`src/rtl/mem_arb_pkg.sv`:
```
// mem_arb_pkg: shared types and defaults for the I/D memory arbiter
package mem_arb_pkg;
  typedef enum logic [1:0] {IDLE, BUSY, RESP} state_e;
  localparam logic OWN_I = 1'b0;
  localparam logic OWN_D = 1'b1;
  localparam int ADDR_W_DEF = 32;
  localparam int DATA_W_DEF = 32;
  localparam int D_BURST_DEF = 4;
  localparam int TIMEOUT_DEF = 15;
endpackage

```
`src/rtl/mem_arb_pick.sv`:
```
// mem_arb_pick: D-priority owner selection with a forced I grant after D_BURST D grants
module mem_arb_pick
  import mem_arb_pkg::*;
#(
  parameter int D_BURST = D_BURST_DEF,
  parameter int SW = $clog2(D_BURST + 1)
) (
  input  logic          i_req_i,
  input  logic          d_req_i,
  input  logic [SW-1:0] d_streak_i,
  output logic          own_o
);
  localparam logic [SW-1:0] D_MAX = SW'(D_BURST);
  always_comb own_o = (d_req_i && !(i_req_i && d_streak_i == D_MAX)) ? OWN_D : OWN_I;
endmodule

```
`src/rtl/mem_arbiter.sv`:
```
// mem_arbiter: serialises I-fetch and D load/store onto one memory port with timeout abort
module mem_arbiter
  import mem_arb_pkg::*;
#(
  parameter int ADDR_W = ADDR_W_DEF,
  parameter int DATA_W = DATA_W_DEF,
  parameter int D_BURST = D_BURST_DEF,
  parameter int TIMEOUT = TIMEOUT_DEF
) (
  input  logic              clk,
  input  logic              reset,
  input  logic              i_req,
  input  logic [ADDR_W-1:0] i_addr,
  output logic [DATA_W-1:0] i_rdata,
  output logic              i_ack,
  output logic              i_err,
  input  logic              d_req,
  input  logic              d_we,
  input  logic [ADDR_W-1:0] d_addr,
  input  logic [DATA_W-1:0] d_wdata,
  output logic [DATA_W-1:0] d_rdata,
  output logic              d_ack,
  output logic              d_err,
  output logic              m_req,
  output logic              m_we,
  output logic [ADDR_W-1:0] m_addr,
  output logic [DATA_W-1:0] m_wdata,
  input  logic [DATA_W-1:0] m_rdata,
  input  logic              m_ack
);
  localparam int SW = $clog2(D_BURST + 1);
  localparam int WW = $clog2(TIMEOUT + 1);
  localparam logic [SW-1:0] D_MAX = SW'(D_BURST);
  localparam logic [WW-1:0] W_LAST = WW'(TIMEOUT - 1);
  state_e state_q, state_d;
  logic own_q, own_d, pick_own;
  logic [SW-1:0] streak_q, streak_d;
  logic [WW-1:0] wait_q, wait_d;
  logic m_req_q, m_req_d, m_we_q, m_we_d;
  logic [ADDR_W-1:0] m_addr_q, m_addr_d;
  logic [DATA_W-1:0] m_wdata_q, m_wdata_d, i_rdata_q, i_rdata_d, d_rdata_q, d_rdata_d;
  logic i_ack_q, i_ack_d, i_err_q, i_err_d, d_ack_q, d_ack_d, d_err_q, d_err_d;
  logic done;
  mem_arb_pick #(.D_BURST(D_BURST), .SW(SW)) u_pick (
    .i_req_i(i_req),
    .d_req_i(d_req),
    .d_streak_i(streak_q),
    .own_o(pick_own)
  );
  // m_ack is checked before the timeout so a late ack still completes normally
  always_comb done = m_ack || wait_q == W_LAST;
  always_comb begin
    state_d = state_q;
    own_d = own_q;
    streak_d = streak_q;
    wait_d = wait_q;
    m_req_d = m_req_q;
    m_we_d = m_we_q;
    m_addr_d = m_addr_q;
    m_wdata_d = m_wdata_q;
    i_rdata_d = i_rdata_q;
    d_rdata_d = d_rdata_q;
    i_ack_d = 1'b0;
    i_err_d = 1'b0;
    d_ack_d = 1'b0;
    d_err_d = 1'b0;
    unique case (state_q)
      IDLE: begin
        if (!i_req) streak_d = '0;
        if (i_req || d_req) begin
          state_d = BUSY;
          own_d = pick_own;
          m_req_d = 1'b1;
          m_addr_d = pick_own == OWN_D ? d_addr : i_addr;
          m_we_d = pick_own == OWN_D && d_we;
          m_wdata_d = pick_own == OWN_D ? d_wdata : '0;
          if (pick_own == OWN_I) streak_d = '0;
          else if (i_req && streak_q != D_MAX) streak_d = streak_q + 1'b1;
        end
      end
      BUSY: begin
        wait_d = done ? wait_q : wait_q + 1'b1;
        if (done) begin
          state_d = RESP;
          m_req_d = 1'b0;
          i_ack_d = own_q == OWN_I;
          d_ack_d = own_q == OWN_D;
          i_err_d = own_q == OWN_I && !m_ack;
          d_err_d = own_q == OWN_D && !m_ack;
          i_rdata_d = own_q == OWN_I ? (m_ack ? m_rdata : '0) : i_rdata_q;
          d_rdata_d = own_q == OWN_D ? (m_ack ? m_rdata : '0) : d_rdata_q;
        end
      end
      RESP: begin
        wait_d = '0;
        state_d = IDLE;
      end
      default: state_d = IDLE;
    endcase
  end
  always_ff @(posedge clk) begin
    if (reset) begin
      state_q <= IDLE;
      own_q <= OWN_I;
      streak_q <= '0;
      wait_q <= '0;
      m_req_q <= 1'b0;
      m_we_q <= 1'b0;
      m_addr_q <= '0;
      m_wdata_q <= '0;
      i_rdata_q <= '0;
      d_rdata_q <= '0;
      i_ack_q <= 1'b0;
      i_err_q <= 1'b0;
      d_ack_q <= 1'b0;
      d_err_q <= 1'b0;
    end else begin
      state_q <= state_d;
      own_q <= own_d;
      streak_q <= streak_d;
      wait_q <= wait_d;
      m_req_q <= m_req_d;
      m_we_q <= m_we_d;
      m_addr_q <= m_addr_d;
      m_wdata_q <= m_wdata_d;
      i_rdata_q <= i_rdata_d;
      d_rdata_q <= d_rdata_d;
      i_ack_q <= i_ack_d;
      i_err_q <= i_err_d;
      d_ack_q <= d_ack_d;
      d_err_q <= d_err_d;
    end
  end
  assign m_req = m_req_q;
  assign m_we = m_we_q;
  assign m_addr = m_addr_q;
  assign m_wdata = m_wdata_q;
  assign i_rdata = i_rdata_q;
  assign i_ack = i_ack_q;
  assign i_err = i_err_q;
  assign d_rdata = d_rdata_q;
  assign d_ack = d_ack_q;
  assign d_err = d_err_q;
endmodule

```
`config.mk`:
```
export PLATFORM = ihp-sg13g2
export DESIGN_NAME = mem_arbiter
export DESIGN_NICKNAME = d
export VERILOG_FILES = /design/src/rtl/mem_arb_pkg.sv /design/src/rtl/mem_arb_pick.sv /design/src/rtl/mem_arbiter.sv
export SDC_FILE = /design/constraint.sdc
export NUM_CORES = 1
export LEC_CHECK = 0
export BUFFER_PORTS_ARGS = -buffer_cell sg13g2_buf_2
export CAP_MARGIN = 20
export CORE_MARGIN = 18
export CORE_UTILIZATION = 40
export CTS_CLUSTER_DIAMETER = 100
export DETAILED_ROUTE_END_ITERATION = 10
export HOLD_SLACK_MARGIN = 0.12
export PLACE_DENSITY = 0.7
export SLEW_MARGIN = 15
export SYNTH_ARGS = -nofsm -noshare
export SYNTH_HDL_FRONTEND = slang
export SYNTH_HIERARCHICAL = 1
export SYNTH_SLANG_ARGS = --single-unit
```
`constraint.sdc`:
```
create_clock -name clk -period 1.38 [get_ports clk]
set_input_delay 0.345 -clock clk [delete_from_list [all_inputs] [get_ports clk]]
set_output_delay 0.345 -clock clk [all_outputs]
set_load 0.005 [all_outputs]
```
==> metrics <==
Max-slew headroom=between 80% and 90%; Required @ worst endpoint=1610 ps; P_int=just under 10 mW; total negative setup slack=0 ps; Syn Std Cell Area=between 10,000 and 15,000 um^2; number of diodes=0; syn avg cell area=17.8 um^2; pins over their fanout limit=1; clock sink count=144; Worst Setup Start Kind=register; crit path DAT=~1500 ps; net switching power=roughly 2.2 mW; overflow left after global routing=0; drt pass-1 iters=5; achievable clock frequency=~800 MHz; overall power=roughly 12 mW; initial standard-cell utilization of the core=about two fifths; class of the tightest hold or removal check=primary input to register; pin count of the biggest net entering global routing=17; area added between synthesis and finish=41.6%; first-pass GRT wire length=between 40,000 and 50,000 um; RSZ-0062 raised after global routing=no; clock insertion delay at the later pin of the skew report=about 370 ps; number of instances in the synthesized netlist=approximately 710; # Taps=0; total area of sequential cells=7050 um^2; floorplan die area=45,700 um^2; Chip Height=214 um; final hold vios=0; footprint of the multi-input gates=4610 um^2; Final setup violation count=0; number of nets in the finished design=between 1,000 and 1,500; share of final-layout standard cells stronger than drive strength 1=between 20 and 30%; endpoint type of the worst setup path=register; part of the total power dissipated in the clock network=roughly two fifths; fraction of power spent switching nets=17.9%; antenna violations before repair=0; HPWL after DPL=around 26,000 um; placed instance count=roughly 1,200; clock tree from TritonCTS=done; number of hold buffers added after CTS=0; global placement routability congestion=between 0.5 and 0.6; Clock Tree Root=sg13g2_buf_8; maximum number of buffers from clock root to sink=3; DR vias=6,691; Worst VDD drop=between 0.006 and 0.007 V; critical path type=register to register; violations in the final reports=max-fanout violations; leak pwr=920 nW; number of cell rows=46; pin slew with the least headroom to its limit=around 260 ps; detailed-route wire length=between 30,000 and 40,000 um; P per Cell Area=between 600 and 700 nW/um^2; input/output buffers=about 270; filler cell count in the final layout=approximately 1,700; DR WL/cell=around 26 um; number of global-route vias before repair=just under 7,000; number of non-filler instances in the completed layout=between 1,000 and 1,500; flops & latches, synth=around 140; horizontal die dimension=roughly 210 um; maximum net fanout on the critical path=6; via/cell ratio=about 5.4; pins over their slew limit=0; total of max-cap violations=0; Core ar.=between 30,000 and 40,000 um^2; I/O pin total=about 270; sequential fraction of the synthesis area=between 50% and 60%; Yosys cell types=27; global router's overall resource usage=a little under a tenth; fin crit period=roughly 1200 ps; sequential share of power=between 40% and 50%; proportion of power drawn by combinational gates=roughly 8.6%; post-route clock skew=4.71 ps; status=finished, violations left; final routed DRC violation total=0; CTS HTree Levels=5; Tcrit/Tclk final=approximately nine tenths; number of warnings printed during yosys synthesis=4; Util after Layout=approximately three fifths; Clock Pin Slew Worst Setup and Hold Paths=30 ps; DRT antenna net count=0; number of buffers created by CTS=49; initial detailed-routing violation count=381
-- cell type report --
class,count,area share [%]
clock buffer,49,8.40
clock inverter,16,0.487
tie,144,5.84
sequential,144,39.4
inverter,5,0.152
multi-input combinational,491,25.7
timing repair buffer,384,20.0
-- final timing paths --
| kind | startpoint | to | slack, ps | cells after the start |
|---|---|---|---|---|
| worst max-delay path | state_q[0] | m_addr[15] | 130 | 7 |
| worst min-delay path | m_rdata[30] | d_rdata[30] | 160 | 3 |
| worst max register to register | state_q[0] | m_addr[15] | 130 | 7 |
| worst min register to register | m_wdata[8] | m_wdata[8] | 290 | 2 |
-- per-stage QoR --
step | hold slack (ps) | worst slack, ps | instance area (um^2)
after floorplan | 281 | 253 | 13700
final | 160 | 134 | 17900
after detailed placement | 284 | 65.9 | 16300
after global routing | 127 | 4.36 | 17900
after global placement | 280 | 101 | 16300
after CTS | 137 | 95.7 | 17900
-- synthesized netlist by cell type --
cell type	count	area (um^2)
sg13g2_a21oi_1	105	953
sg13g2_a21oi_2	2	29.0
sg13g2_a22oi_1	3	32.5
sg13g2_and2_1	7	63.5
sg13g2_buf_1	26	189
sg13g2_buf_16	1	45.4
sg13g2_buf_2	12	109
sg13g2_buf_4	17	247
sg13g2_buf_8	15	354
sg13g2_dfrbpq_1	144	7050
sg13g2_inv_1	5	27.2
sg13g2_mux2_1	32	581
sg13g2_nand2_1	38	276
sg13g2_nand2_2	2	21.8
sg13g2_nand2b_1	3	27.2
sg13g2_nand3_1	99	898
sg13g2_nand3b_1	3	38.1
sg13g2_nor2_1	75	544
sg13g2_nor2_2	4	43.5
sg13g2_nor2b_1	5	45.4
sg13g2_nor2b_2	2	25.4
sg13g2_nor3_1	33	299
sg13g2_nor3_2	2	32.7
sg13g2_nor4_1	4	43.5
sg13g2_o21ai_1	71	644
sg13g2_or2_1	1	9.07
sg13g2_tiehi	1	7.26
-- registers in the layout (all words and copies together) (netlist names) --
| signal | flops |
|---|---|
| d_ack | 1 |
| d_err | 1 |
| d_rdata | 32 |
| i_ack | 1 |
| i_err | 1 |
| i_rdata | 32 |
| m_addr | 32 |
| m_req | 1 |
| m_wdata | 32 |
| m_we | 1 |
| own_q | 1 |
| state_q | 2 |
| streak_q | 3 |
| wait_q | 4 |
-- timing repair --
| item | 4_1_cts | 5_1_grt |
|---|---|---|
| setup endpoints to repair | 0 | 6 |
| setup buffers | 0 | 2 |
| resized for setup | 0 | 1 |
-- cells in the final DEF (no fill, tap or decap) --
cell type | netlist | final
sg13g2_a22oi_1 | 3 | 3
sg13g2_or2_1 | 1 | 1
sg13g2_nor2b_2 | 2 | 2
sg13g2_dfrbpq_1 | 144 | 144
sg13g2_nand3b_1 | 3 | 3
sg13g2_nand2b_1 | 3 | 3
sg13g2_and2_1 | 7 | 7
sg13g2_buf_8 | 15 | 49
sg13g2_nor2_2 | 4 | 4
sg13g2_buf_16 | 1 | 16
sg13g2_nor3_2 | 2 | 2
sg13g2_nand2_2 | 2 | 2
sg13g2_o21ai_1 | 71 | 71
sg13g2_buf_2 | 12 | 282
sg13g2_mux2_1 | 32 | 32
sg13g2_inv_1 | 5 | 21
sg13g2_a21oi_1 | 105 | 105
sg13g2_nand3_1 | 99 | 99
sg13g2_nor4_1 | 4 | 4
sg13g2_nand2_1 | 38 | 38
sg13g2_a21oi_2 | 2 | 2
sg13g2_buf_4 | 17 | 2
sg13g2_tiehi | 1 | 144
sg13g2_nor2_1 | 75 | 75
sg13g2_nor2b_1 | 5 | 5
sg13g2_nor3_1 | 33 | 33
sg13g2_buf_1 | 26 | 84
-- critical path: stages, from the launching register on --
cell	delay, ps
sg13g2_dfrbpq_1	220
sg13g2_nor2_2	120
sg13g2_nor2b_2	200
sg13g2_buf_1	100
sg13g2_buf_1	120
sg13g2_buf_1	170
sg13g2_nor2_1	60
sg13g2_nor3_1	110
-- routing by layer --
layer	part of all wire, %	routed length, um	vias to the layer above	GRT usage (%)
Metal5	0	0	-	0
Metal1	-	-	3502	-
Metal4	3.1	972	0	0.126
Metal2	56	17700	3027	24.0
Metal3	41	13100	162	13.7
-- cell families (layout without fill, tap and decap cells) --
kind of cell	Yosys count	in the layout	share of synthesized area, %
flops	144	144	55.8
simple gates	278	278	18.7
buf+inv	76	454	7.68
mux	32	32	4.59
other cells	1	144	0.0574
compound gates	181	181	13.1
-- power groups by stage --
stage / combinational (mW) / sequential (mW) / clock (mW)
2_1_floorplan: 0.588 / 6.04 / 0
3_3_place_gp: 1.01 / 6.05 / 0
3_5_place_dp: 1.02 / 6.06 / 0
4_1_cts: 1.03 / 6.01 / 5.06
5_1_grt: 1.14 / 6.02 / 5.28
6_report: 1.03 / 6.01 / 4.99
No activity file was read; power rests on OpenSTA's default activity.
